This design was run with modified .lib files in place of the original ASAP7 PDK's. Gate delays, capacitances and power were changed (see the excerpt below), so these are not the results of the original ASAP7. The PDK's .lef, .gds and wire RC files are unchanged.

## src/rtl/iotdf_pkg.sv

```systemverilog
// Shared types and constants for the IoT data-filter sequencer.
package iotdf_pkg;

  localparam int unsigned BYTE_W      = 8;
  localparam int unsigned WORD_BYTES  = 16;
  localparam int unsigned ROUND_WORDS = 8;
  localparam int unsigned N_ROUNDS    = 12;
  localparam int unsigned WORD_W      = BYTE_W * WORD_BYTES;
  localparam int unsigned CYC_W       = $clog2(WORD_BYTES);
  localparam int unsigned DAT_W       = $clog2(ROUND_WORDS);
  localparam int unsigned RND_W       = 4;
  localparam int unsigned FN_W        = 3;
  localparam int unsigned FEN_W       = 7;

  // Filter function codes carried on fn_sel
  localparam int unsigned FN_MAX  = 1;
  localparam int unsigned FN_MIN  = 2;
  localparam int unsigned FN_AVG  = 3;
  localparam int unsigned FN_EXT  = 4;
  localparam int unsigned FN_EXC  = 5;
  localparam int unsigned FN_PMAX = 6;
  localparam int unsigned FN_PMIN = 7;

  // Enable groups that share a valid rule
  localparam logic [FEN_W-1:0] FEN_ROUND =
    FEN_W'((1 << (FN_MAX - 1)) | (1 << (FN_MIN - 1)) | (1 << (FN_AVG - 1)));
  localparam logic [FEN_W-1:0] FEN_HIT =
    FEN_W'((1 << (FN_EXT - 1)) | (1 << (FN_EXC - 1)));
  localparam logic [FEN_W-1:0] FEN_PEAK =
    FEN_W'((1 << (FN_PMAX - 1)) | (1 << (FN_PMIN - 1)));

  typedef enum logic [1:0] {IDLE, RUN, FLUSH, DONE} state_t;

  // fn_sel -> one-hot enable; code 0 yields no enable
  function automatic logic [FEN_W-1:0] fn_onehot(input logic [FN_W-1:0] sel);
    logic [FEN_W-1:0] oh;
    oh = '0;
    for (int unsigned i = 0; i < FEN_W; i++) begin
      oh[i] = (sel == FN_W'(i + 1));
    end
    return oh;
  endfunction

endpackage

```

## src/rtl/iotdf_if.sv

```systemverilog
// Host/filter-side bundle of the sequencer.
//  master: host side (drives in_en, iot_in, fn_sel, hit, peak_upd)
//  slave : sequencer side (drives data, counters, pulses, enables, status)
interface iotdf_if;
  import iotdf_pkg::*;

  logic                 in_en;
  logic [BYTE_W-1:0]    iot_in;
  logic [FN_W-1:0]      fn_sel;
  logic                 hit;
  logic                 peak_upd;
  logic [WORD_W-1:0]    data;
  logic [CYC_W-1:0]     cnt_cycle;
  logic [DAT_W-1:0]     cnt_data;
  logic                 word_vld;
  logic                 round_done;
  logic [FEN_W-1:0]     f_en;
  logic                 busy;
  logic                 valid;
  logic                 done;
  logic                 err;

  modport master (
    output in_en, iot_in, fn_sel, hit, peak_upd,
    input  data, cnt_cycle, cnt_data, word_vld, round_done, f_en, busy, valid, done, err
  );

  modport slave (
    input  in_en, iot_in, fn_sel, hit, peak_upd,
    output data, cnt_cycle, cnt_data, word_vld, round_done, f_en, busy, valid, done, err
  );

endinterface

```

## src/rtl/iotdf_shreg.sv

```systemverilog
// Byte shift register assembling 128-bit words, MSB-first.
//  clk, rst  : clock, async active-high reset
//  cap       : capture iot_in this cycle
//  iot_in    : serial byte
//  data      : assembled word
//  cnt_cycle : bytes captured in current word (mod WORD_BYTES)
//  word_vld  : registered pulse, data holds a full word
//  last_c    : combinational, this capture completes a word
module iotdf_shreg
  import iotdf_pkg::*;
(
  input  logic              clk,
  input  logic              rst,
  input  logic              cap,
  input  logic [BYTE_W-1:0] iot_in,
  output logic [WORD_W-1:0] data,
  output logic [CYC_W-1:0]  cnt_cycle,
  output logic              word_vld,
  output logic              last_c
);

  assign last_c = cap & (cnt_cycle == CYC_W'(WORD_BYTES - 1));

  // cnt_cycle wraps naturally since WORD_BYTES is a power of two
  always_ff @(posedge clk or posedge rst) begin
    if (rst) begin
      data      <= '0;
      cnt_cycle <= '0;
      word_vld  <= 1'b0;
    end else begin
      word_vld <= last_c;
      if (cap) begin
        data      <= {data[WORD_W-BYTE_W-1:0], iot_in};
        cnt_cycle <= cnt_cycle + CYC_W'(1);
      end
    end
  end

endmodule

```

## src/rtl/iotdf_ctrl.sv

```systemverilog
// Sequencer for the IoT data-filter datapath: word assembly, word/round
// counting, filter-enable decode and host busy/valid/done/err.
//  clk, rst : clock, async active-high reset
//  bus      : iotdf_if.slave (host inputs, datapath and status outputs)
module iotdf_ctrl
  import iotdf_pkg::*;
(
  input  logic   clk,
  input  logic   rst,
  iotdf_if.slave bus
);

  state_t             state_q, state_d;
  logic [RND_W-1:0]   rnd_q, rnd_d;
  logic [DAT_W-1:0]   cnt_data_q, cnt_data_d;
  logic [FEN_W-1:0]   f_en_q, f_en_d;
  logic               round_done_q, round_done_d;
  logic               valid_q, valid_d;
  logic               busy_q, busy_d;
  logic               done_q, done_d;
  logic               err_q, err_d;

  logic               cap;
  logic               last_c;
  logic               word_vld;
  logic [WORD_W-1:0]  data;
  logic [CYC_W-1:0]   cnt_cycle;

  // Bytes are only accepted while not busy
  assign cap = bus.in_en & ((state_q == IDLE) | (state_q == RUN));

  iotdf_shreg u_shreg (
    .clk       (clk),
    .rst       (rst),
    .cap       (cap),
    .iot_in    (bus.iot_in),
    .data      (data),
    .cnt_cycle (cnt_cycle),
    .word_vld  (word_vld),
    .last_c    (last_c)
  );

  // State and registered outputs
  always_ff @(posedge clk or posedge rst) begin
    if (rst) begin
      state_q      <= IDLE;
      rnd_q        <= '0;
      cnt_data_q   <= '0;
      f_en_q       <= '0;
      round_done_q <= 1'b0;
      valid_q      <= 1'b0;
      busy_q       <= 1'b0;
      done_q       <= 1'b0;
      err_q        <= 1'b0;
    end else begin
      state_q      <= state_d;
      rnd_q        <= rnd_d;
      cnt_data_q   <= cnt_data_d;
      f_en_q       <= f_en_d;
      round_done_q <= round_done_d;
      valid_q      <= valid_d;
      busy_q       <= busy_d;
      done_q       <= done_d;
      err_q        <= err_d;
    end
  end

  // Next state; FLUSH is the cycle after round_done
  always_comb begin
    state_d = state_q;
    case (state_q)
      IDLE:    if (bus.in_en) state_d = RUN;
      RUN:     if (round_done_q) state_d = FLUSH;
      FLUSH:   state_d = (rnd_q == RND_W'(N_ROUNDS - 1)) ? DONE : RUN;
      DONE:    state_d = DONE;
      default: state_d = IDLE;
    endcase
  end

  // Output/next-register values; hit and peak_upd are sampled on the edge
  // that raises word_vld / round_done so valid lines up with those pulses
  always_comb begin
    rnd_d        = rnd_q;
    cnt_data_d   = cnt_data_q;
    f_en_d       = f_en_q;
    err_d        = err_q;
    busy_d       = (state_d == FLUSH) | (state_d == DONE);
    done_d       = (state_d == DONE);
    round_done_d = last_c & (cnt_data_q == DAT_W'(ROUND_WORDS - 1));
    valid_d      = ((|(f_en_q & FEN_ROUND)) & round_done_d)
                 | ((|(f_en_q & FEN_HIT))   & last_c & bus.hit)
                 | ((|(f_en_q & FEN_PEAK))  & round_done_d & bus.peak_upd);

    if (word_vld) cnt_data_d = cnt_data_q + DAT_W'(1);
    if ((state_q == IDLE) && bus.in_en) f_en_d = fn_onehot(bus.fn_sel);
    if (state_q == FLUSH) rnd_d = rnd_q + RND_W'(1);
    if (bus.in_en && ((state_q == FLUSH) || (state_q == DONE))) err_d = 1'b1;
  end

  assign bus.data       = data;
  assign bus.cnt_cycle  = cnt_cycle;
  assign bus.word_vld   = word_vld;
  assign bus.cnt_data   = cnt_data_q;
  assign bus.round_done = round_done_q;
  assign bus.f_en       = f_en_q;
  assign bus.busy       = busy_q;
  assign bus.valid      = valid_q;
  assign bus.done       = done_q;
  assign bus.err        = err_q;

endmodule
```

## src/flat_wrapper.sv

```systemverilog
// flat-port wrapper written by rule: the top's interface ports become plain ports
module iotdf_ctrl_flat import iotdf_pkg::*;
  (clk, rst, bus_in_en, bus_iot_in, bus_fn_sel, bus_hit, bus_peak_upd, bus_data, bus_cnt_cycle, bus_cnt_data, bus_word_vld, bus_round_done, bus_f_en, bus_busy, bus_valid, bus_done, bus_err);
  iotdf_if bus_i ();
  input  logic clk;
  input  logic rst;
  input wire logic [$bits(bus_i.in_en)-1:0] bus_in_en;
  input wire logic [$bits(bus_i.iot_in)-1:0] bus_iot_in;
  input wire logic [$bits(bus_i.fn_sel)-1:0] bus_fn_sel;
  input wire logic [$bits(bus_i.hit)-1:0] bus_hit;
  input wire logic [$bits(bus_i.peak_upd)-1:0] bus_peak_upd;
  output wire logic [$bits(bus_i.data)-1:0] bus_data;
  output wire logic [$bits(bus_i.cnt_cycle)-1:0] bus_cnt_cycle;
  output wire logic [$bits(bus_i.cnt_data)-1:0] bus_cnt_data;
  output wire logic [$bits(bus_i.word_vld)-1:0] bus_word_vld;
  output wire logic [$bits(bus_i.round_done)-1:0] bus_round_done;
  output wire logic [$bits(bus_i.f_en)-1:0] bus_f_en;
  output wire logic [$bits(bus_i.busy)-1:0] bus_busy;
  output wire logic [$bits(bus_i.valid)-1:0] bus_valid;
  output wire logic [$bits(bus_i.done)-1:0] bus_done;
  output wire logic [$bits(bus_i.err)-1:0] bus_err;
  assign bus_i.in_en = bus_in_en;
  assign bus_i.iot_in = bus_iot_in;
  assign bus_i.fn_sel = bus_fn_sel;
  assign bus_i.hit = bus_hit;
  assign bus_i.peak_upd = bus_peak_upd;
  assign bus_data = bus_i.data;
  assign bus_cnt_cycle = bus_i.cnt_cycle;
  assign bus_cnt_data = bus_i.cnt_data;
  assign bus_word_vld = bus_i.word_vld;
  assign bus_round_done = bus_i.round_done;
  assign bus_f_en = bus_i.f_en;
  assign bus_busy = bus_i.busy;
  assign bus_valid = bus_i.valid;
  assign bus_done = bus_i.done;
  assign bus_err = bus_i.err;
  iotdf_ctrl u_core (.clk(clk), .rst(rst), .bus(bus_i));
endmodule
```

## config.mk

```make
export PLATFORM = asap7
export DESIGN_NAME = iotdf_ctrl_flat
export DESIGN_NICKNAME = d
export VERILOG_FILES = /design/src/rtl/iotdf_pkg.sv /design/src/rtl/iotdf_if.sv /design/src/rtl/iotdf_shreg.sv /design/src/rtl/iotdf_ctrl.sv /design/src/flat_wrapper.sv
export SDC_FILE = /design/constraint.sdc
export NUM_CORES = 1
export LEC_CHECK = 0
export BUFFER_PORTS_ARGS = -buffer_cell BUFx2_ASAP7_75t_R
export CAP_MARGIN = 20
export CELL_PAD_IN_SITES_DETAIL_PLACEMENT = 1
export CELL_PAD_IN_SITES_GLOBAL_PLACEMENT = 1
export CORE_MARGIN = 1.5
export CORE_UTILIZATION = 25
export CORNER = WC
export CTS_CLUSTER_SIZE = 30
export DETAILED_ROUTE_END_ITERATION = 12
export GPL_TIMING_DRIVEN = 0
export PLACE_DENSITY = 0.64
export SYNTH_ARGS = -nofsm -noshare
export SYNTH_HDL_FRONTEND = slang
export SYNTH_HIERARCHICAL = 1
export SYNTH_MINIMUM_KEEP_SIZE = 0
export SYNTH_SLANG_ARGS = --single-unit
export WC_NLDM_LIB_FILES = /design/modified/asap7sc7p5t_AO_RVT_SS_nldm_211120.lib /design/modified/asap7sc7p5t_INVBUF_RVT_SS_nldm_220122.lib /design/modified/asap7sc7p5t_OA_RVT_SS_nldm_211120.lib /design/modified/asap7sc7p5t_SIMPLE_RVT_SS_nldm_211120.lib /design/modified/asap7sc7p5t_SEQ_RVT_SS_nldm_220123.lib
```

## constraint.sdc

```tcl
# times in ps, capacitances in fF
create_clock -name clk -period 565 [get_ports clk]
set_input_delay 113 -clock clk [delete_from_list [all_inputs] [get_ports clk]]
set_output_delay 113 -clock clk [all_outputs]
set_load 1 [all_outputs]
```

## asap7_excerpts/config.mk

```make
# Excerpt of asap7/config.mk
# A value set with ?= is a default, which the design's own settings replace.
export DONT_USE_CELLS          = *x1p*_ASAP7* *xp*_ASAP7*
export DONT_USE_CELLS          += SDF* ICG*
export MIN_ROUTING_LAYER       ?= M2
export MIN_CLK_ROUTING_LAYER   ?= M4
export MAX_ROUTING_LAYER       ?= M7
```

## asap7_excerpts/tech.lef

```lef
# Excerpt of asap7/lef/asap7_tech_1x_201209.lef
LAYER M1
  TYPE ROUTING ;
  DIRECTION VERTICAL ;
  PITCH 0.036 ;
  WIDTH 0.018 ;
END M1
LAYER M2
  TYPE ROUTING ;
  DIRECTION HORIZONTAL ;
  WIDTH 0.018 ;
  PITCH 0.045 0.036 ;
END M2
LAYER M3
  TYPE ROUTING ;
  DIRECTION VERTICAL ;
  PITCH 0.036 ;
  WIDTH 0.018 ;
END M3
LAYER M4
  TYPE ROUTING ;
  DIRECTION HORIZONTAL ;
  PITCH 0.048 ;
  WIDTH 0.024 ;
END M4
LAYER M5
  TYPE ROUTING ;
  DIRECTION VERTICAL ;
  PITCH 0.048 ;
  WIDTH 0.024 ;
END M5
LAYER M6
  TYPE ROUTING ;
  DIRECTION HORIZONTAL ;
  PITCH 0.064 ;
  WIDTH 0.032 ;
END M6
LAYER M7
  TYPE ROUTING ;
  DIRECTION VERTICAL ;
  PITCH 0.064 ;
  WIDTH 0.032 ;
  TYPE ROUTING ;
  DIRECTION VERTICAL ;
END M7
# Excerpt of asap7/lef/asap7sc7p5t_28_R_1x_220121a.lef
SITE asap7sc7p5t
  CLASS CORE ;
  SIZE 0.054 BY 0.270 ;
END asap7sc7p5t
```

## asap7_excerpts/setRC.tcl

```tcl
# Excerpt of asap7/setRC.tcl
# kohm/um and fF/um, for estimates until the routed wires are extracted.
set_layer_rc -layer M2 -resistance 4.62311E-02 -capacitance 1.84542E-01
set_layer_rc -layer M3 -resistance 3.63251E-02 -capacitance 1.53955E-01
set_layer_rc -layer M4 -resistance 2.03083E-02 -capacitance 1.89434E-01
set_layer_rc -layer M5 -resistance 1.93005E-02 -capacitance 1.71593E-01
set_layer_rc -layer M6 -resistance 1.18619E-02 -capacitance 1.76146E-01
set_layer_rc -layer M7 -resistance 1.25311E-02 -capacitance 1.47030E-01
set_wire_rc -signal -resistance 3.23151E-02 -capacitance 1.73323E-01
set_wire_rc -clock -resistance 5.13971E-02 -capacitance 1.44549E-01
```

## asap7_excerpts/modified/cells.lib

```liberty
/* modified .lib (not the original values) */
/* An excerpt, not the whole library; the values are the modified ones that the flow read. Cells:
   for some kinds of gate, the type with the most total area after synthesis of run 1. Some cells of
   the worst setup path after layout of run 1 are included. Some of that path's arcs have their
   delay table, with only the index points near the path's slews and loads. Where several tables fit
   an arc's edges, the slowest sets its delay; tables that set no delay on this path are left out.
   Further tables are examples, with their first few index points only. Units and nominal
   conditions, the same in each file, are given once. Other cells, attributes and tables are
   omitted. */
/* /design/modified/asap7sc7p5t_AO_RVT_SS_nldm_211120.lib (modified) */
library (asap7sc7p5t_AO_RVT_SS_nldm_211120) {
  delay_model : table_lookup;
  capacitive_load_unit (1,ff);
  leakage_power_unit : "1pW";
  time_unit : "1ps";
  voltage_unit : "1V";
  nom_voltage : 0.63;
  lu_table_template (delay_template_7x7_x1) {
    variable_1 : input_net_transition;
    variable_2 : total_output_net_capacitance;
  }
  cell (AO21x1_ASAP7_75t_R) {
    area : 0.08748;
    leakage_power () {
      value : 590.361;
    }
    pin (Y) {
      direction : output;
      function : "(A1 * A2) + (B)";
      timing () {
        related_pin : "B";
        timing_sense : positive_unate;
        timing_type : combinational;
        when : "(!A1 * A2)";
        cell_rise (delay_template_7x7_x1) {
          index_1 ("20, 40");
          index_2 ("0.72, 1.44");
          values ( \
            "26.7539, 32.0217", \
            "32.8242, 38.1668" \
          );
        }
      }
    }
    pin (A1) {
      direction : input;
      capacitance : 0.540231;
      rise_capacitance : 0.540231;
      fall_capacitance : 0.532413;
    }
    pin (A2) {
      direction : input;
      capacitance : 0.554665;
      rise_capacitance : 0.554415;
      fall_capacitance : 0.554665;
    }
    pin (B) {
      direction : input;
      capacitance : 0.555598;
      rise_capacitance : 0.551608;
      fall_capacitance : 0.555598;
    }
  }
}
/* /design/modified/asap7sc7p5t_INVBUF_RVT_SS_nldm_220122.lib (modified) */
library (asap7sc7p5t_INVBUF_RVT_SS_nldm_211120) {
  lu_table_template (delay_template_7x7_x1) {
    variable_1 : input_net_transition;
    variable_2 : total_output_net_capacitance;
  }
  cell (BUFx2_ASAP7_75t_R) {
    area : 0.0729;
    leakage_power () {
      value : 697.783;
    }
    pin (Y) {
      direction : output;
      function : "A";
    }
    pin (A) {
      direction : input;
      capacitance : 0.57741;
      rise_capacitance : 0.57741;
      fall_capacitance : 0.577267;
    }
  }
  cell (BUFx6f_ASAP7_75t_R) {
    area : 0.1458;
    pin (Y) {
      direction : output;
      function : "A";
      timing () {
        related_pin : "A";
        timing_sense : positive_unate;
        timing_type : combinational;
        cell_rise (delay_template_7x7_x1) {
          index_1 ("20, 40");
          index_2 ("5.76, 11.52, 23.04, 46.08");
          values ( \
            "26.2649, 32.1289, 43.3076, 65.3003", \
            "32.0422, 37.9907, 49.1615, 71.1321" \
          );
        }
      }
    }
    pin (A) {
      direction : input;
      capacitance : 1.27593;
      rise_capacitance : 1.27593;
      fall_capacitance : 1.27454;
    }
  }
  cell (INVx1_ASAP7_75t_R) {
    area : 0.04374;
    leakage_power () {
      value : 297.006;
    }
    pin (Y) {
      direction : output;
      function : "!A";
    }
    pin (A) {
      direction : input;
      capacitance : 0.752396;
      rise_capacitance : 0.752396;
      fall_capacitance : 0.751546;
    }
  }
  cell (INVx4_ASAP7_75t_R) {
    area : 0.08748;
    pin (Y) {
      direction : output;
      function : "!A";
      timing () {
        related_pin : "A";
        timing_sense : negative_unate;
        timing_type : combinational;
        cell_fall (delay_template_7x7_x1) {
          index_1 ("20, 40");
          index_2 ("5.76, 11.52");
          values ( \
            "12.653, 18.0291", \
            "17.2399, 23.7321" \
          );
        }
      }
    }
    pin (A) {
      direction : input;
      capacitance : 2.82222;
      rise_capacitance : 2.82222;
      fall_capacitance : 2.81974;
    }
  }
}
/* /design/modified/asap7sc7p5t_OA_RVT_SS_nldm_211120.lib (modified) */
library (asap7sc7p5t_OA_RVT_SS_nldm_211120) {
  lu_table_template (delay_template_7x7_x1) {
    variable_1 : input_net_transition;
    variable_2 : total_output_net_capacitance;
  }
  power_lut_template (power_template_7x7_x1) {
    variable_1 : input_transition_time;
    variable_2 : total_output_net_capacitance;
  }
  cell (OA211x2_ASAP7_75t_R) {
    area : 0.11664;
    pin (Y) {
      direction : output;
      function : "(A1 * B * C) + (A2 * B * C)";
      timing () {
        related_pin : "B";
        timing_sense : positive_unate;
        timing_type : combinational;
        when : "(A1 * !A2 * C)";
        cell_rise (delay_template_7x7_x1) {
          index_1 ("40, 80");
          index_2 ("1.44, 2.88, 5.76");
          values ( \
            "64.9146, 73.6838, 88.4255", \
            "76.8677, 85.7559, 100.641" \
          );
        }
      }
    }
    pin (A1) {
      direction : input;
      capacitance : 0.583748;
      rise_capacitance : 0.58057;
      fall_capacitance : 0.583748;
    }
    pin (A2) {
      direction : input;
      capacitance : 0.62101;
      rise_capacitance : 0.62101;
      fall_capacitance : 0.620429;
    }
    pin (B) {
      direction : input;
      capacitance : 0.470775;
      rise_capacitance : 0.470775;
      fall_capacitance : 0.464316;
    }
    pin (C) {
      direction : input;
      capacitance : 0.483951;
      rise_capacitance : 0.483951;
      fall_capacitance : 0.475067;
    }
  }
  cell (OA21x2_ASAP7_75t_R) {
    area : 0.10206;
    leakage_power () {
      value : 1222.88;
    }
    pin (Y) {
      direction : output;
      function : "(A1 * B) + (A2 * B)";
      internal_power () {
        related_pin : "B";
        when : "(!A1 * A2)";
        rise_power (power_template_7x7_x1) {
          index_1 ("5, 10, 20");
          index_2 ("1.44, 2.88, 5.76");
          values ( \
            "0.112876, 0.117835, 0.122455", \
            "0.111297, 0.116081, 0.12078", \
            "0.10863, 0.112962, 0.117654" \
          );
        }
      }
    }
    pin (A1) {
      direction : input;
      capacitance : 0.661776;
      rise_capacitance : 0.655747;
      fall_capacitance : 0.661776;
    }
    pin (A2) {
      direction : input;
      capacitance : 0.700372;
      rise_capacitance : 0.700372;
      fall_capacitance : 0.699367;
    }
    pin (B) {
      direction : input;
      capacitance : 0.685774;
      rise_capacitance : 0.685774;
      fall_capacitance : 0.677956;
    }
  }
}
/* /design/modified/asap7sc7p5t_SIMPLE_RVT_SS_nldm_211120.lib (modified) */
library (asap7sc7p5t_SIMPLE_RVT_SS_nldm_211120) {
  lu_table_template (delay_template_7x7_x1) {
    variable_1 : input_net_transition;
    variable_2 : total_output_net_capacitance;
  }
  power_lut_template (power_template_7x7_x1) {
    variable_1 : input_transition_time;
    variable_2 : total_output_net_capacitance;
  }
  cell (AND2x2_ASAP7_75t_R) {
    area : 0.08748;
    pin (Y) {
      direction : output;
      function : "(A * B)";
      timing () {
        related_pin : "A";
        timing_sense : positive_unate;
        timing_type : combinational;
        cell_rise (delay_template_7x7_x1) {
          index_1 ("20, 40");
          index_2 ("1.44, 2.88, 5.76");
          values ( \
            "37.2394, 43.7488, 55.2597", \
            "42.8383, 49.2667, 60.7696" \
          );
        }
      }
    }
    pin (A) {
      direction : input;
      capacitance : 0.487771;
      rise_capacitance : 0.487771;
      fall_capacitance : 0.476498;
    }
    pin (B) {
      direction : input;
      capacitance : 0.534523;
      rise_capacitance : 0.533978;
      fall_capacitance : 0.534523;
    }
  }
  cell (AND4x1_ASAP7_75t_R) {
    area : 0.10206;
    leakage_power () {
      value : 650.198;
    }
    pin (Y) {
      direction : output;
      function : "(A * B * C * D)";
    }
    pin (A) {
      direction : input;
      capacitance : 0.602836;
      rise_capacitance : 0.602119;
      fall_capacitance : 0.602836;
    }
    pin (B) {
      direction : input;
      capacitance : 0.556926;
      rise_capacitance : 0.556926;
      fall_capacitance : 0.547324;
    }
    pin (C) {
      direction : input;
      capacitance : 0.552967;
      rise_capacitance : 0.552967;
      fall_capacitance : 0.541695;
    }
    pin (D) {
      direction : input;
      capacitance : 0.573864;
      rise_capacitance : 0.573864;
      fall_capacitance : 0.561134;
    }
  }
  cell (NAND2x1_ASAP7_75t_R) {
    area : 0.08748;
    leakage_power () {
      value : 673.134;
    }
    pin (Y) {
      direction : output;
      function : "(!A) + (!B)";
      timing () {
        related_pin : "A";
        timing_sense : negative_unate;
        timing_type : combinational;
        cell_rise (delay_template_7x7_x1) {
          index_1 ("5, 10");
          index_2 ("0.72, 1.44, 2.88");
          values ( \
            "15.2472, 20.0818, 29.5474", \
            "16.9219, 21.7981, 31.303" \
          );
        }
      }
      internal_power () {
        related_pin : "B";
        rise_power (power_template_7x7_x1) {
          index_1 ("5, 10, 20");
          index_2 ("0.72, 1.44");
          values ( \
            "0.142447, 0.146903", \
            "0.136597, 0.142176", \
            "0.132054, 0.135063" \
          );
        }
      }
    }
    pin (A) {
      direction : input;
      capacitance : 1.08213;
      rise_capacitance : 1.08213;
      fall_capacitance : 1.04413;
    }
    pin (B) {
      direction : input;
      capacitance : 1.0816;
      rise_capacitance : 1.08149;
      fall_capacitance : 1.0816;
    }
  }
  cell (NOR2x1_ASAP7_75t_R) {
    area : 0.08748;
    leakage_power () {
      value : 987.347;
    }
    pin (Y) {
      direction : output;
      function : "(!A * !B)";
      timing () {
        related_pin : "B";
        timing_sense : negative_unate;
        timing_type : combinational;
        cell_rise (delay_template_7x7_x1) {
          index_1 ("40, 80");
          index_2 ("1.44, 2.88");
          values ( \
            "37.338, 51.3748", \
            "46.9717, 65.9722" \
          );
        }
      }
    }
    pin (A) {
      direction : input;
      capacitance : 1.3727;
      rise_capacitance : 1.33311;
      fall_capacitance : 1.3727;
    }
    pin (B) {
      direction : input;
      capacitance : 1.39525;
      rise_capacitance : 1.39525;
      fall_capacitance : 1.39274;
    }
  }
  cell (OR3x1_ASAP7_75t_R) {
    area : 0.08748;
    leakage_power () {
      value : 697.009;
    }
    pin (Y) {
      direction : output;
      function : "(A) + (B) + (C)";
    }
    pin (A) {
      direction : input;
      capacitance : 0.560163;
      rise_capacitance : 0.560163;
      fall_capacitance : 0.559408;
    }
    pin (B) {
      direction : input;
      capacitance : 0.521121;
      rise_capacitance : 0.514395;
      fall_capacitance : 0.521121;
    }
    pin (C) {
      direction : input;
      capacitance : 0.521652;
      rise_capacitance : 0.51254;
      fall_capacitance : 0.521652;
    }
  }
  cell (OR4x1_ASAP7_75t_R) {
    area : 0.10206;
    pin (Y) {
      direction : output;
      function : "(A) + (B) + (C) + (D)";
      timing () {
        related_pin : "A";
        timing_sense : positive_unate;
        timing_type : combinational;
        cell_fall (delay_template_7x7_x1) {
          index_1 ("20, 40, 80");
          index_2 ("2.88, 5.76");
          values ( \
            "91.4774, 113.753", \
            "97.9137, 120.155", \
            "111.665, 133.963" \
          );
        }
      }
    }
    pin (A) {
      direction : input;
      capacitance : 0.565068;
      rise_capacitance : 0.565068;
      fall_capacitance : 0.562193;
    }
    pin (B) {
      direction : input;
      capacitance : 0.520078;
      rise_capacitance : 0.513551;
      fall_capacitance : 0.520078;
    }
    pin (C) {
      direction : input;
      capacitance : 0.51597;
      rise_capacitance : 0.507906;
      fall_capacitance : 0.51597;
    }
    pin (D) {
      direction : input;
      capacitance : 0.535445;
      rise_capacitance : 0.525597;
      fall_capacitance : 0.535445;
    }
  }
  cell (TIEHIx1_ASAP7_75t_R) {
    area : 0.04374;
    leakage_power () {
      value : 0.654542;
    }
    pin (H) {
      direction : output;
      function : "1";
    }
  }
  cell (XNOR2x2_ASAP7_75t_R) {
    area : 0.16038;
    leakage_power () {
      value : 1836.78;
    }
    pin (Y) {
      direction : output;
      function : "(A * B) + (!A * !B)";
      timing () {
        related_pin : "A";
        timing_sense : positive_unate;
        timing_type : combinational;
        when : "B";
        cell_rise (delay_template_7x7_x1) {
          index_1 ("5, 10");
          index_2 ("1.44, 2.88");
          values ( \
            "39.3156, 46.5713", \
            "40.9472, 48.2055" \
          );
        }
      }
    }
    pin (A) {
      direction : input;
      capacitance : 1.07361;
      rise_capacitance : 1.07264;
      fall_capacitance : 1.07361;
    }
    pin (B) {
      direction : input;
      capacitance : 1.02196;
      rise_capacitance : 1.02196;
      fall_capacitance : 0.920641;
    }
  }
}
/* /design/modified/asap7sc7p5t_SEQ_RVT_SS_nldm_220123.lib (modified) */
library (asap7sc7p5t_SEQ_RVT_SS_nldm_220123) {
  lu_table_template (delay_template_7x7) {
    variable_1 : input_net_transition;
    variable_2 : total_output_net_capacitance;
  }
  power_lut_template (passive_power_template_7x1) {
    variable_1 : input_transition_time;
  }
  cell (DFFASRHQNx1_ASAP7_75t_R) {
    area : 0.37908;
    leakage_power () {
      value : 3043.34;
    }
    pin (QN) {
      direction : output;
      function : "IQN";
      timing () {
        related_pin : "CLK";
        timing_sense : non_unate;
        timing_type : rising_edge;
        cell_rise (delay_template_7x7) {
          index_1 ("20, 40");
          index_2 ("1.44, 2.88, 5.76");
          values ( \
            "78.4297, 90.2924, 109.929", \
            "84.521, 96.3811, 116.024" \
          );
        }
      }
    }
    pin (CLK) {
      direction : input;
      capacitance : 0.420963;
      rise_capacitance : 0.420963;
      fall_capacitance : 0.420394;
      internal_power () {
        when : "(!D * !RESETN * !SETN * !QN)";
        rise_power (passive_power_template_7x1) {
          index_1 ("5, 10");
          values ( \
            "0.195287, 0.19384" \
          );
        }
      }
    }
    pin (D) {
      direction : input;
      capacitance : 0.511977;
      rise_capacitance : 0.511977;
      fall_capacitance : 0.506042;
    }
    pin (RESETN) {
      direction : input;
      capacitance : 0.682904;
      rise_capacitance : 0.682904;
      fall_capacitance : 0.680034;
    }
    pin (SETN) {
      direction : input;
      capacitance : 0.995618;
      rise_capacitance : 0.995618;
      fall_capacitance : 0.995123;
    }
    ff (IQN,IQNN) {
      clear : "!SETN";
      clocked_on : "CLK";
      next_state : "!D";
      preset : "!RESETN";
    }
  }
}
```

The following results are with the modified .lib, not the original.
Word level (Yosys, flattened, before mapping):

Index checks and enable logic that the tools add are counted.

* add/subtract/negate cells: 3
* equal/unequal tests: 15
* mux-type cells: 4
* bitwise operators: 12
* reduce and logical (&&, ||, !) cells: 7

Operators with widths (number)
* $eq 3x3->1 const B: 5
* $add 4x1->4 const B: 2
* $and 1x1->1: 8
* $eq 2x2->1 const B: 4
* $eq 4x4->1 const B: 2
* $pmux 2 s4: 1
* $eq 3x2->1 const B: 2
* $mux 2: 3
* $or 1x1->1: 4
* $reduce_or 2->1: 2
* $add 3x1->3 const B: 1
* $eq 3x1->1 const B: 1
* $reduce_or 3->1: 1
* $eq 2x1->1 const B: 1
* $logic_and 1x1->1: 2
* $logic_not 2->1: 1
* $logic_or 1x1->1: 1

* bits in registers: 154
* input bits: 16
* output and inout bits: 148

Logic depth before layout (Yosys ltp):

Gate-level depths: netlist of run 1.

* depth after elaboration: 8
* depth in mapped cells: 8
* mapped depth without buffers: 6

By module:

Netlist of run 1, hierarchy kept.

By module, submodules not included
* iotdf_shreg: times used 1, cells an instance 561, area each 83.864 µm², sequential area each 50.418 µm²
* iotdf_ctrl: times used 1, cells an instance 89, area each 13.647 µm², sequential area each 7.582 µm²

Worst setup path before layout of run 1:

OpenSTA, ideal clock, no wires.

* path type: reg2reg
* start point: register, netlist name u_core/bus.busy
* end point: register u_core.valid_q, in the netlist u_core/bus.valid
* library setup time: 30.7 ps
* data arrival time: 428.6 ps
* setup slack: 105.7 ps
* stages on the path, launching flop included: 9
* clock period less this slack: 459.3 ps
* cells stage by stage: DFFASRHQNx1 -> BUFx4f -> AND2x2 -> BUFx6f -> INVx4 -> OR4x1 -> NOR2x1 -> AND4x1 -> AO21x1

RTL lines
* end signal, assigned: RTL line iotdf_ctrl.sv:61 `valid_q <= valid_d;`
* end, declared: RTL line iotdf_ctrl.sv:18 `logic valid_q, valid_d;`

The excerpt's cells in the synthesized netlist of run 1:

Cells by type
* DFFASRHQNx1: number 153, area of all instances 57.999 µm²
* OA21x2: number 129, area of all instances 13.166 µm²
* NAND2x1: number 130, area of all instances 11.372 µm²
* INVx1: number 157, area of all instances 6.867 µm²
* BUFx2: number 19, area of all instances 1.385 µm²
* AO21x1: number 10, area of all instances 0.875 µm²
* XNOR2x2: number 5, area of all instances 0.802 µm²
* AND4x1: number 7, area of all instances 0.714 µm²
* AND2x2: number 3, area of all instances 0.262 µm²
* NOR2x1: number 3, area of all instances 0.262 µm²
* OR3x1: number 3, area of all instances 0.262 µm²
* OA211x2: number 2, area of all instances 0.233 µm²
* OR4x1: number 2, area of all instances 0.204 µm²
* BUFx6f: number 1, area of all instances 0.146 µm²
* INVx4: number 1, area of all instances 0.087 µm²
* TIEHIx1: number 2, area of all instances 0.087 µm²
* types not in the excerpt (11): number 23, area of all instances 2.785 µm²
* total: number 650, area of all instances 97.511 µm²

Cell delays on the worst setup path of the routed design of run 1:

Extracted parasitics: loads include the wires, and delays are computed at the effective capacitance, not at the whole load.

* path type: reg2reg
* clock arrival at the launching flip-flop: 113.3 ps

Arcs
* DFFASRHQNx1: timing arc CLK -> QN, edge in and out rise -> rise, input wire delay 0.0 ps, slew at the input 20.9 ps, fanout 2, output load 1.90 fF, arc delay 82.4 ps
* BUFx4f: timing arc A -> Y, edge in and out rise -> rise, input wire delay 0.2 ps, slew at the input 43.0 ps, fanout 10, output load 9.97 fF, arc delay 42.0 ps
* AND2x2: timing arc A -> Y, edge in and out rise -> rise, input wire delay 1.3 ps, slew at the input 38.4 ps, fanout 1, output load 1.31 fF, arc delay 41.8 ps
* BUFx6f: timing arc A -> Y, edge in and out rise -> rise, input wire delay 0.1 ps, slew at the input 20.5 ps, fanout 9, output load 11.61 fF, arc delay 31.0 ps
* INVx4: timing arc A -> Y, edge in and out rise -> fall, input wire delay 3.1 ps, slew at the input 32.8 ps, fanout 9, output load 9.52 fF, arc delay 18.7 ps
* OR4x1: timing arc A -> Y, edge in and out fall -> fall, input wire delay 0.8 ps, slew at the input 25.3 ps, fanout 2, output load 3.21 fF, arc delay 95.6 ps
* NOR2x1: timing arc B -> Y, edge in and out fall -> rise, input wire delay 0.2 ps, slew at the input 65.0 ps, fanout 3, output load 2.37 fF, arc delay 54.3 ps
* OA211x2: timing arc B -> Y, edge in and out rise -> rise, input wire delay 0.2 ps, slew at the input 72.8 ps, fanout 1, output load 1.34 fF, arc delay 74.0 ps
* AO21x1: timing arc B -> Y, edge in and out rise -> rise, input wire delay 0.3 ps, slew at the input 30.5 ps, fanout 1, output load 0.60 fF, arc delay 29.0 ps

* data arrival time: 588.2 ps
* data required time: 654.7 ps
* setup slack: 66.5 ps

The following results are with the modified .lib, not the original.
==> reports/summary.log, run 1 <==
qor: sta.setup_viol_count_final 0
qor: clock_network.post_cts_hold_buffer_count 0
qor: sta.period_share 88.23%
qor: die.initial_core_util 25.45%
qor: clock_network.clock_tree.htree_level_count 4
qor: clock_network.number_of_clock_buffers_inserted_by_tritoncts 17
qor: layout.final_area 125.8 sq um
qor: layout.n_antenna_cell 0
qor: die.num_rows 72
qor: drt.detail-route-antenna-nets 0
qor: sta.timing.final.ws_setup 66.49 ps
qor: worst_setup_path.crit-reg2reg-capture u_core/bus.valid$_DFF_PP0_
qor: layout.seq_area 58.00 sq um
qor: place.place.detailed.instances 1110
qor: place.post_dp_cell_area 121.1 sq um
qor: worst_setup_path.timing.critical_path.from_type register
qor: clock_network.cts-root-to-sink-buffers 2
qor: worst_setup_path.rrSetupSlack 66 ps
qor: worst_setup_path.critical_path.max_stage_delay 96 ps
qor: drt.drt-pass1-iter-count 2
qor: grt.globalRouteOverflowTotal 0
qor: drt.first_iter_violations 69
qor: worst_hold_path.min_path_type input port to asynchronous set/reset pin
qor: yosys.yosys-top-cells-area DFFASRHQNx1, OA21x2, NAND2x1
qor: drt.detail_route.wirelength 2.438 mm
qor: sta.final.setup.tns 0 ps
qor: status.status complete, no violations
qor: drt.vias 6533
qor: sta.max_slew_margin 40.11%
qor: worst_setup_path.critical_path_required 655 ps
qor: yosys.syn_avg_cell_area 0.1500 sq um
qor: layout.final-instance-count-excl-fill 1140
qor: layout.layout-drive-gt1-share 37.25%
qor: drt.drc 0
qor: sta.slew_viol_final 0
qor: die.fp.coreArea 383.2 sq um
qor: yosys.synth.most_common_cell INVx1
qor: layout.num-fill-cells 2206
qor: power_and_ir_drop.powerDensity 5713 nW/um^2
qor: place.pre_cts_ws 26.76 ps
qor: run.timing.max_cap.violations 0
qor: worst_setup_path.cpLargestDelayFamily simple AND/OR/NAND/NOR gates
qor: layout.area.growth.synth_to_final 29.04%
qor: sta.max_clock_freq 2006 MHz
qor: worst_setup_path.cp_num_buf_inv 3
qor: worst_setup_path.cp_slowest_cell OR4x1
qor: yosys.synth_sequential_area_ratio 59.48%
qor: yosys.yosys.cell_types.count 27
qor: yosys.synth.cells.most_frequent INVx1, DFFASRHQNx1, NAND2x1
qor: sta.setup_repair_after_global_routing_missed_its_margin false
qor: drt.m4RoutedLength 205 um
qor: clock_network.clkSlewWorstSetupHoldPaths 21 ps
qor: yosys.postSynthCellCount 650
qor: sta.tightestPinTransition 191.7 ps
qor: worst_setup_path.setup.worst_path.class register to register
qor: die.die_area 517.5 sq um
qor: yosys.netlist.area_leader.share 59.48%
qor: worst_setup_path.worstPathMaxFanout 10
qor: grt.largest_net_degree_at_the_start_of_global_routing 53
qor: layout.area_taken_by_multi_input_logic_gates 30.03 sq um
qor: clock_network.cts_tree built
qor: worst_setup_path.timing.critical_path.cells BUFx4f, AND2x2, BUFx6f, INVx4, OR4x1, NOR2x1, OA211x2, AO21x1
qor: clock_network.insertion_delay 119 ps
qor: place.gp_routability_congestion 0.5305
qor: worst_setup_path.critPathCaptureType register
qor: sta.clock_skew 11.00 ps
qor: place.io_buffers 163
qor: die.fp.dieH 22.75 um
qor: grt.grt.total_usage 5.786%
qor: grt.number_of_global_route_vias_before_repair 6189
qor: drt.m3_wire_len 1.097 mm
qor: clock_network.cts_root_buffer_type BUFx4
qor: yosys.yosysWarnings 34
qor: yosys.postSynthRegisterBits 153
qor: clock_network.clock_sink_count 153
qor: drt.wirelength_m2 990 um
qor: clock_network.post_cts_resized 0
qor: drt.via_per_inst 5.731
qor: worst_setup_path.reg2regPathDepth 8
qor: layout.final_nets 1001
qor: worst_setup_path.rr_startpoint u_core/bus.busy$_DFF_PP0_
qor: drt.detail_route.wl_per_cell 2.139 um
qor: power_and_ir_drop.power.ir.vdd_worst 1.654 mV
qor: yosys.netlist_area 97.51 sq um
qor: sta.timing.final.hold_violations 0
qor: place.place.detailed.hpwl 1.895 mm
qor: sta.final_period_minus_worst_setup_slack 498.5 ps
qor: yosys.synthFlopType DFFASRHQNx1
qor: die.die_x 22.75 um
qor: worst_setup_path.arrival 588 ps
qor: clock_network.post_cts_setup_buffer_count 0
qor: power_and_ir_drop.p_leak 678.0 nW
qor: grt.grt_first_pass_wirelength 3.633 mm
qor: die.ioPinCount 164
qor: yosys.yosysTopAreaCell DFFASRHQNx1
qor: yosys.async_flop_share 100.0%
## per-layer routing
metal	track usage, %	part of all wire, %	vias up
M7	0	0	-
M6	0	0	0
M5	2.487	5.9	0
M4	2.824	8.4	99
M3	10.62	45	297
M2	12.70	41	3677
M1	-	-	2460
## area by class of cell
cell class | count | share of cell area (%)
sequential | 153 | 46.10
multi-input combinational | 307 | 23.87
timing repair buffer | 165 | 10.14
inverter | 158 | 5.562
tie | 153 | 5.319
clock buffer | 26 | 3.511
tap | 144 | 3.337
buffer | 30 | 1.935
clock inverter | 4 | 0.2318
## how the worst max path moves through the flow
stage	from	to	slack, ps	cells past startpoint
4_1_cts	u_core/bus.busy$_DFF_PP0_	u_core/bus.valid$_DFF_PP0_	54	8
3_3_place_gp	rst	u_core/u_shreg/data[59]$_DFFE_PP0P_	-203	2
3_5_place_dp	bus_in_en	u_core/bus.valid$_DFF_PP0_	27	8
2_1_floorplan	rst	u_core/u_shreg/cnt_cycle[0]$_DFFE_PP0P_	2	1
5_1_grt	u_core/bus.busy$_DFF_PP0_	u_core/bus.valid$_DFF_PP0_	40	8
6_report	u_core/bus.busy$_DFF_PP0_	u_core/bus.valid$_DFF_PP0_	66	8
## state kept, by name, indices dropped and copies added (netlist names)
signal / cells
u_core/bus.cnt_data: 3
u_core/state_q: 1
u_core/bus.valid: 1
u_core/bus.done: 1
u_core/bus.f_en: 7
u_core/u_shreg/data: 128
u_core/u_shreg/word_vld: 1
u_core/bus.err: 1
u_core/bus.round_done: 1
u_core/u_shreg/cnt_cycle: 4
u_core/rnd_q: 4
u_core/bus.busy: 1
## placed cells by master, fill, tap and decap left out
cell and count:
BUFx8 1, XNOR2x1 1, DFFASRHQNx1 153, BUFx4 1
BUFx6f 5, NOR2x1 3, OR4x1 2, AND4x1 7
BUFx10 16, OA31x2 1, BUFx4f 1, INVx2 1
BUFx2 186, XOR2x2 2, OAI21x1 2, OA21x2 129
OR2x6 1, OR3x1 3, TIEHIx1 153, INVx4 3
OAI22x1 1, INVx1 156, AO21x1 10, OR4x2 1
NAND3x1 2, OA211x2 2, AND3x1 2, INVx3 2
XNOR2x2 5, NAND2x1 130, AND2x2 3, BUFx3 9
BUFx24 2
## power by group
part	switching [mW]	total [mW]	internal, mW
registers	0.0483	0.338	0.289
clock network	0.0952	0.164	0.0685
logic	0.130	0.217	0.0863
## cell families (layout without fill, tap and decap cells)
logic type	after synthesis	after routing	synth area share, %
other	2	153	0.08971
buffers and inverters	188	383	9.629
AOI/OAI and AO/OA	145	145	15.25
DFF	153	153	59.48
and+or+nand+nor	154	154	14.22
xor gates and xnor gates	8	8	1.331
## per-stage QoR
step | hold slack (ps) | util (%) | power, mW
detailed placement | 86.72 | 31.61 | 0.5663
floorplan | 82.64 | - | 0.4860
CTS | 24.13 | 32.84 | 0.7325
global route | 22.03 | 32.84 | 0.7572
finish | 26.12 | 32.84 | 0.7188
global placement | 87.51 | 31.37 | 0.5656
(Power assumes the default switching activity.)
==> run 2, diff against run 1 <==
--- a/config.mk
+++ b/config.mk
@@ -6,16 +6,17 @@
 export NUM_CORES = 1
 export LEC_CHECK = 0
 export BUFFER_PORTS_ARGS = -buffer_cell BUFx2_ASAP7_75t_R
-export CAP_MARGIN = 20
+export CAP_MARGIN = 5
 export CELL_PAD_IN_SITES_DETAIL_PLACEMENT = 1
 export CELL_PAD_IN_SITES_GLOBAL_PLACEMENT = 1
 export CORE_MARGIN = 1.5
 export CORE_UTILIZATION = 25
 export CORNER = WC
+export CTS_BUF_LIST = BUFx4_ASAP7_75t_R
 export CTS_CLUSTER_SIZE = 30
 export DETAILED_ROUTE_END_ITERATION = 12
 export GPL_TIMING_DRIVEN = 0
-export PLACE_DENSITY = 0.64
+export PLACE_DENSITY = 0.62
 export SYNTH_ARGS = -nofsm -noshare
 export SYNTH_HDL_FRONTEND = slang
 export SYNTH_HIERARCHICAL = 1
==> constraint.sdc (replaced) <==
# times in ps, capacitances in fF
create_clock -name clk -period 527 [get_ports clk]
set_input_delay 105.4 -clock clk [delete_from_list [all_inputs] [get_ports clk]]
set_output_delay 105.4 -clock clk [all_outputs]
set_load 1 [all_outputs]
The following results are with the modified .lib, not the original.
==> run 2 against run 1 <==
Power is 0.59% higher. Routed wire length hardly changed. Die area stayed put.
==> reports/summary.log, run 2 (synthesized netlist as in run 1, its figures left out) <==
qor: grt.globalRouteOverflowTotal 0 [unchanged]
qor: status.status complete, no violations
qor: grt.grt.total_usage 5.794% [+0.0087 points]
qor: drt.vias 6598 [+0.99%]
qor: worst_setup_path.arrival 583 ps [-5 ps]
qor: layout.area.growth.synth_to_final 27.08%
qor: power_and_ir_drop.switching_share 40.19% [+2.1 points]
qor: layout.most_common_library_cell_in_the_layout_ignoring_fill_and_taps BUFx2
qor: layout.registers.top_by_ff_count u_core/u_shreg/data
qor: layout.final_nets 1002 [+0.10%]
qor: drt.detail-route-antenna-nets 0 [unchanged]
qor: grt.largest_net_degree_at_the_start_of_global_routing 64 [+21%]
qor: worst_setup_path.rr_startpoint u_core/bus.busy$_DFF_PP0_
qor: run.timing.max_cap.violations 0 [unchanged]
qor: die.num_rows 72 [unchanged]
qor: power_and_ir_drop.power.switching 0.2906 mW [+6.1%]
qor: clock_network.cts-root-to-sink-buffers 2 [unchanged]
qor: power_and_ir_drop.cellInternalPower 0.4318 mW [-2.8%]
qor: die.ioPinCount 164 [unchanged]
qor: worst_setup_path.timing.critical_path.cells BUFx4f, AND2x2, BUFx6f, INVx4, OR4x1, NOR2x1, AND4x1, AO21x1
qor: worst_hold_path.min_path_type input port to asynchronous set/reset pin
qor: worst_setup_path.crit-reg2reg-capture u_core/bus.valid$_DFF_PP0_
qor: layout.layout_common_cells BUFx2, INVx1, DFFASRHQNx1, TIEHIx1, NAND2x1
qor: worst_setup_path.rrSetupSlack 21 ps [-46 ps]
qor: clock_network.cts_root_buffer_type BUFx4
qor: clock_network.insertion_delay 104 ps [-14 ps]
qor: drt.detail_route.wirelength 2.437 mm [about the same]
qor: grt.grt_first_pass_wirelength 3.675 mm [+1.2%]
qor: place.pre_cts_ws -14.22 ps [-40.98 ps]
qor: clock_network.post_cts_setup_buffer_count 0 [unchanged]
qor: drt.drt-pass1-iter-count 4 [+2]
qor: worst_setup_path.worstPathMaxFanout 10 [unchanged]
qor: die.fp.coreArea 383.2 sq um [unchanged]
qor: clock_network.clock_tree.htree_level_count 4 [unchanged]
qor: layout.n_antenna_cell 0 [unchanged]
qor: sta.setup_repair_after_global_routing_missed_its_margin false
qor: sta.tightestPinTransition 199.1 ps [+7.459 ps]
qor: sta.timing.final.hold_violations 0 [unchanged]
qor: sta.final_period_minus_worst_setup_slack 506.3 ps [+7.778 ps]
qor: worst_setup_path.timing.critical_path.from_type register
qor: place.io_buffers 163 [unchanged]
qor: sta.slew_viol_final 0 [unchanged]
qor: clock_network.post_cts_hold_buffer_count 0 [unchanged]
qor: die.initial_core_util 25.45% [unchanged]
qor: power_and_ir_drop.powerDensity 5835 nW/um^2 [+2.1%]
qor: die.die_x 22.75 um [unchanged]
qor: layout.num-fill-cells 2195 [-0.50%]
qor: power_and_ir_drop.power.ir.vdd_worst 1.297 mV [-22%]
qor: place.gp_routability_congestion 0.5379 [+1.4%]
qor: drt.via_per_inst 5.773 [+0.73%]
qor: clock_network.post_cts_resized 0 [unchanged]
qor: layout.seq_area 58.00 sq um [unchanged]
qor: worst_setup_path.critical_path_required 604 ps [-51 ps]
qor: sta.setup_viol_count_final 0 [unchanged]
qor: worst_setup_path.critical_path.max_stage_delay 100 ps [+4 ps]
qor: worst_setup_path.critPathCaptureType register
qor: sta.max_slew_margin 37.77% [-2.3 points]
qor: power_and_ir_drop.seqPwrFrac 49.7% [+2.7 points]
qor: power_and_ir_drop.post-layout-total-power 0.7230 mW [+0.59%]
qor: layout.area_taken_by_multi_input_logic_gates 30.03 sq um [unchanged]
qor: drt.first_iter_violations 111 [+61%]
qor: die.fp.dieH 22.75 um [unchanged]
qor: clock_network.clock_sink_count 153 [unchanged]
qor: power_and_ir_drop.p_leak 660.1 nW [-2.6%]
qor: sta.clock_skew 8.956 ps [-2.045 ps]
qor: worst_setup_path.cp_slowest_cell OR4x1
qor: clock_network.clkSlewWorstSetupHoldPaths 33 ps [+12 ps]
qor: power_and_ir_drop.p_comb_share 32.3% [+2.1 points]
qor: sta.timing.final.ws_setup 20.71 ps [-45.78 ps]
qor: layout.flip_flop_count_of_the_largest_register_after_layout 128 [unchanged]
qor: worst_setup_path.setup.worst_path.class register to register
qor: grt.number_of_global_route_vias_before_repair 6382 [+3.1%]
qor: clock_network.number_of_clock_buffers_inserted_by_tritoncts 17 [unchanged]
qor: sta.period_share 96.07% [+7.8 points]
qor: drt.detail_route.wl_per_cell 2.132 um [-0.30%]
qor: power_and_ir_drop.p_clk_share 18.0% [-4.8 points]
qor: layout.layout-drive-gt1-share 37.04% [-0.21 points]
qor: drt.drc 0 [unchanged]
qor: worst_setup_path.reg2regPathDepth 8 [unchanged]
qor: clock_network.cts_tree built
qor: place.place.detailed.hpwl 1.866 mm [-1.5%]
qor: sta.final.setup.tns 0 ps [unchanged]
qor: die.die_area 517.5 sq um [unchanged]
qor: sta.max_clock_freq 1975 MHz [-1.5%]
## run 2: cell count changes in the layout (fill, tap and decap cells not counted), sizes merged
cell / delta
BUF: -7
INV: +10
## run 2: metrics by stage
stage / hold slack, ps / area, sq um / instances / utilization, %
floorplan: 82.64 / 104.1 / 801 / -
global placement: 85.77 / 120.2 / 1108 / 31.37
detailed placement: 85.84 / 121.1 / 1110 / 31.61
CTS: 11.55 / 123.8 / 1142 / 32.32
global route: 6.687 / 123.9 / 1143 / 32.34
finish: 18.86 / 123.9 / 1143 / 32.34
## run 2: worst max path at each step
stage	start	endpoint	slack, ps	cells past startpoint
2_1_floorplan	u_core/bus.busy$_DFF_PP0_	u_core/bus.valid$_DFF_PP0_	68	8
3_3_place_gp	bus_in_en	u_core/bus.valid$_DFF_PP0_	-15	8
3_5_place_dp	bus_in_en	u_core/bus.valid$_DFF_PP0_	-14	8
4_1_cts	u_core/bus.busy$_DFF_PP0_	u_core/bus.valid$_DFF_PP0_	3	8
5_1_grt	u_core/bus.busy$_DFF_PP0_	u_core/bus.valid$_DFF_PP0_	4	8
6_report	u_core/bus.busy$_DFF_PP0_	u_core/bus.valid$_DFF_PP0_	21	8
## run 2: layout make-up
cell class	count	share of cell area (%)
clock buffer	18	1.483
tie	153	5.401
clock inverter	14	0.7060
tap	144	3.389
timing repair buffer	166	10.35
multi-input combinational	307	24.24
inverter	158	5.660
sequential	153	46.81
buffer	30	1.965
## run 2: power by group through the flow
stage / Clock, mW / Sequential (mW) / Combinational [mW]
4_1_cts: 0.135 / 0.360 / 0.240
6_report: 0.130 / 0.360 / 0.234
2_1_floorplan: 0 / 0.361 / 0.159
3_5_place_dp: 0 / 0.367 / 0.239
3_3_place_gp: 0 / 0.367 / 0.237
5_1_grt: 0.143 / 0.364 / 0.254
## run 2: routing by layer
layer / wire length [um] / track usage, %
M2: 1008 / 12.71
M3: 1113 / 10.87
M4: 218 / 2.914
M5: 97 / 2.074
M6: 0 / 0
M7: 0 / 0
## run 2: critical path: cells and delay by family (launching register included)
family                 cells  cell delay, ps
flip-flops                 1              85
AND/OR/NAND/NOR            4             265
AO/OA/AOI/OAI              1              36
buffers and inverters      3              89
==> run 3, diff against run 2 <==
--- a/config.mk
+++ b/config.mk
@@ -7,8 +7,6 @@
 export LEC_CHECK = 0
 export BUFFER_PORTS_ARGS = -buffer_cell BUFx2_ASAP7_75t_R
 export CAP_MARGIN = 5
-export CELL_PAD_IN_SITES_DETAIL_PLACEMENT = 1
-export CELL_PAD_IN_SITES_GLOBAL_PLACEMENT = 1
 export CORE_MARGIN = 1.5
 export CORE_UTILIZATION = 25
 export CORNER = WC
@@ -16,7 +14,8 @@
 export CTS_CLUSTER_SIZE = 30
 export DETAILED_ROUTE_END_ITERATION = 12
 export GPL_TIMING_DRIVEN = 0
-export PLACE_DENSITY = 0.62
+export HOLD_SLACK_MARGIN = 10.0
+export PLACE_DENSITY = 0.55
 export SYNTH_ARGS = -nofsm -noshare
 export SYNTH_HDL_FRONTEND = slang
 export SYNTH_HIERARCHICAL = 1
The following results are with the modified .lib, not the original.
==> run 3 against run 2 <==
Sequential cell count stayed put. Non-clock buffer count did not move. Critical endpoint unchanged. Sequential power hardly changed. Power rose by 0.62%. Clock skew decreased by 0.70 ps. Worst setup slack got worse by 4.2 ps. Critical path depth did not move.
==> reports/summary.log, run 3 (synthesized netlist as in run 1, its figures left out) <==
qor: status.status complete, no violations
qor: sta.period_share 96.87% [+0.80 points]
qor: drt.detail_route.wl_per_cell 2.076 um [-2.6%]
qor: drt.drc 0 [unchanged]
qor: drt.drt-pass1-iter-count 4 [unchanged]
qor: die.die_x 22.75 um [unchanged]
qor: place.place.detailed.hpwl 1.822 mm [-2.4%]
qor: worst_hold_path.min_path_type input port to asynchronous set/reset pin
qor: sta.setup_viol_count_final 0 [unchanged]
qor: worst_setup_path.setup.worst_path.class register to register
qor: sta.final_period_minus_worst_setup_slack 510.5 ps [+4.231 ps]
qor: drt.detail-route-antenna-nets 0 [unchanged]
qor: worst_setup_path.arrival 586 ps [+3 ps]
qor: clock_network.clkSlewWorstSetupHoldPaths 36 ps [+3 ps]
qor: layout.n_antenna_cell 0 [unchanged]
qor: clock_network.cts_tree built
qor: drt.first_iter_violations 157 [+41%]
qor: worst_setup_path.critPathCaptureType register
qor: drt.via_per_inst 5.828 [+0.95%]
qor: die.ioPinCount 164 [unchanged]
qor: grt.largest_net_degree_at_the_start_of_global_routing 62 [-3.1%]
qor: power_and_ir_drop.p_leak 660.8 nW [+0.11%]
qor: worst_setup_path.timing.critical_path.from_type register
qor: die.num_rows 72 [unchanged]
qor: layout.utilization 32.36% [about the same]
qor: die.initial_core_util 25.45% [unchanged]
qor: clock_network.insertion_delay 104 ps [about the same]
qor: die.fp.dieH 22.75 um [unchanged]
qor: clock_network.clock_tree.htree_level_count 4 [unchanged]
qor: clock_network.number_of_clock_buffers_inserted_by_tritoncts 17 [unchanged]
qor: sta.timing.final.hold_violations 0 [unchanged]
qor: sta.max_clock_freq 1959 MHz [-0.83%]
qor: drt.vias 6661 [+0.95%]
qor: worst_setup_path.worstPathMaxFanout 10 [unchanged]
qor: clock_network.clock_sink_count 153 [unchanged]
qor: place.gp_routability_congestion 0.5351 [-0.52%]
qor: power_and_ir_drop.powerDensity 5868 nW/um^2 [+0.56%]
qor: clock_network.cts_root_buffer_type BUFx4
qor: worst_setup_path.timing.critical_path.cells BUFx4f, AND2x2, BUFx6f, INVx4, OR4x1, NOR2x1, AND4x1, AO21x1
qor: clock_network.cts-root-to-sink-buffers 2 [unchanged]
qor: grt.grt_first_pass_wirelength 3.529 mm [-4.0%]
qor: clock_network.post_cts_resized 0 [unchanged]
qor: power_and_ir_drop.power.ir.vdd_worst 1.594 mV [+23%]
qor: power_and_ir_drop.post-layout-total-power 0.7275 mW [+0.62%]
qor: drt.m4RoutedLength 233 um [+6.9%]
qor: sta.tightestPinTransition 193.5 ps [-5.641 ps]
qor: layout.layout_common_cells BUFx2, INVx1, DFFASRHQNx1, TIEHIx1, NAND2x1
qor: drt.wirelength_m2 952 um [-5.6%]
qor: layout.registers.top_by_ff_count u_core/u_shreg/data
qor: worst_setup_path.critical_path_required 602 ps [-2 ps]
qor: layout.flip_flop_count_of_the_largest_register_after_layout 128 [unchanged]
qor: sta.slew_viol_final 0 [unchanged]
qor: drt.m3_wire_len 1.090 mm [-2.1%]
qor: run.timing.max_cap.violations 0 [unchanged]
qor: sta.max_slew_margin 39.54% [+1.8 points]
qor: grt.number_of_global_route_vias_before_repair 6283 [-1.6%]
qor: sta.clock_skew 8.259 ps [-0.6975 ps]
qor: grt.globalRouteOverflowTotal 0 [unchanged]
qor: worst_setup_path.critical_path.max_stage_delay 97 ps [-3 ps]
qor: layout.layout-drive-gt1-share 37.34% [+0.30 points]
qor: place.io_buffers 163 [unchanged]
qor: die.fp.coreArea 383.2 sq um [unchanged]
qor: sta.final.setup.tns 0 ps [unchanged]
qor: layout.final_nets 1002 [unchanged]
qor: layout.area.growth.synth_to_final 27.15% [about the same]
qor: die.die_area 517.5 sq um [unchanged]
qor: grt.grt.total_usage 5.595% [-0.20 points]
qor: sta.setup_repair_after_global_routing_missed_its_margin false
qor: drt.detail_route.wirelength 2.373 mm [-2.6%]
qor: layout.most_common_library_cell_in_the_layout_ignoring_fill_and_taps BUFx2
qor: drt.top_layer_used M5
qor: worst_setup_path.cp_slowest_cell OR4x1
## run 3: final timing paths
kind	from	to	slack, ps	cells past startpoint
min reg2reg	u_core/bus.round_done$_DFF_PP0_	u_core/bus.busy$_DFF_PP0_	86	1
max	u_core/bus.busy$_DFF_PP0_	u_core/bus.valid$_DFF_PP0_	16	8
min	rst	u_core/u_shreg/data[110]$_DFFE_PP0P_	42	3
min in group clk	bus_in_en	u_core/bus.err$_DFFE_PP0P_	44	2
max in group asynchronous	rst	u_core/u_shreg/data[35]$_DFFE_PP0P_	378	4
max reg2reg	u_core/bus.busy$_DFF_PP0_	u_core/bus.valid$_DFF_PP0_	16	8
## run 3: area by class of cell
cell class	instances	area, sq um
fill	1931	259.2
sequential	153	58.00
multi-input combinational	307	30.03
timing repair buffer	166	12.83
inverter	158	7.013
tie	153	6.692
tap	144	4.199
buffer	30	2.435
clock buffer	17	1.735
clock inverter	15	1.050
## run 3: worst max-delay path, delay by kind of cell, from the launching register on
kind | cells | cell delay, ps
AND/OR/NAND/NOR | 4 | 267
AO/OA/AOI/OAI | 1 | 36
buffers and inverters | 3 | 91
flip-flops | 1 | 86
## run 3: power breakdown
| group | internal [mW] | total [mW] | leakage [nW] | switching, mW |
|---|---|---|---|---|
| registers | 0.308 | 0.360 | 320 | 0.0519 |
| clock network | 0.0303 | 0.134 | 16.6 | 0.104 |
| logic | 0.0925 | 0.233 | 324 | 0.140 |
| total | 0.431 | 0.728 | 661 | 0.296 |
## run 3: metrics by stage
stage,hold slack (ps),area (sq um),cells,worst slack [ps]
final,42.07,124.0,1143,16.48
after global routing,30.37,124.0,1143,0.05146
after CTS,12.75,123.9,1142,10.32
after detailed placement,88.35,121.1,1110,1.411
after global placement,87.62,120.2,1108,2.941
after floorplan,82.64,104.1,801,67.73
## run 3: timing repair
| action | in CTS | in global routing |
|---|---|---|
| setup buffers | 0 | 0 |
| hold buffers | 0 | 1 |
| endpoints found under the hold margin | 0 | 15 |
## run 3: per-layer routing
metal | up-vias | GRT usage (%)
M1 | 2465 | -
M2 | 3795 | 12.20
M3 | 309 | 10.39
M4 | 92 | 3.223
M5 | 0 | 1.816
M6 | 0 | 0
M7 | - | 0
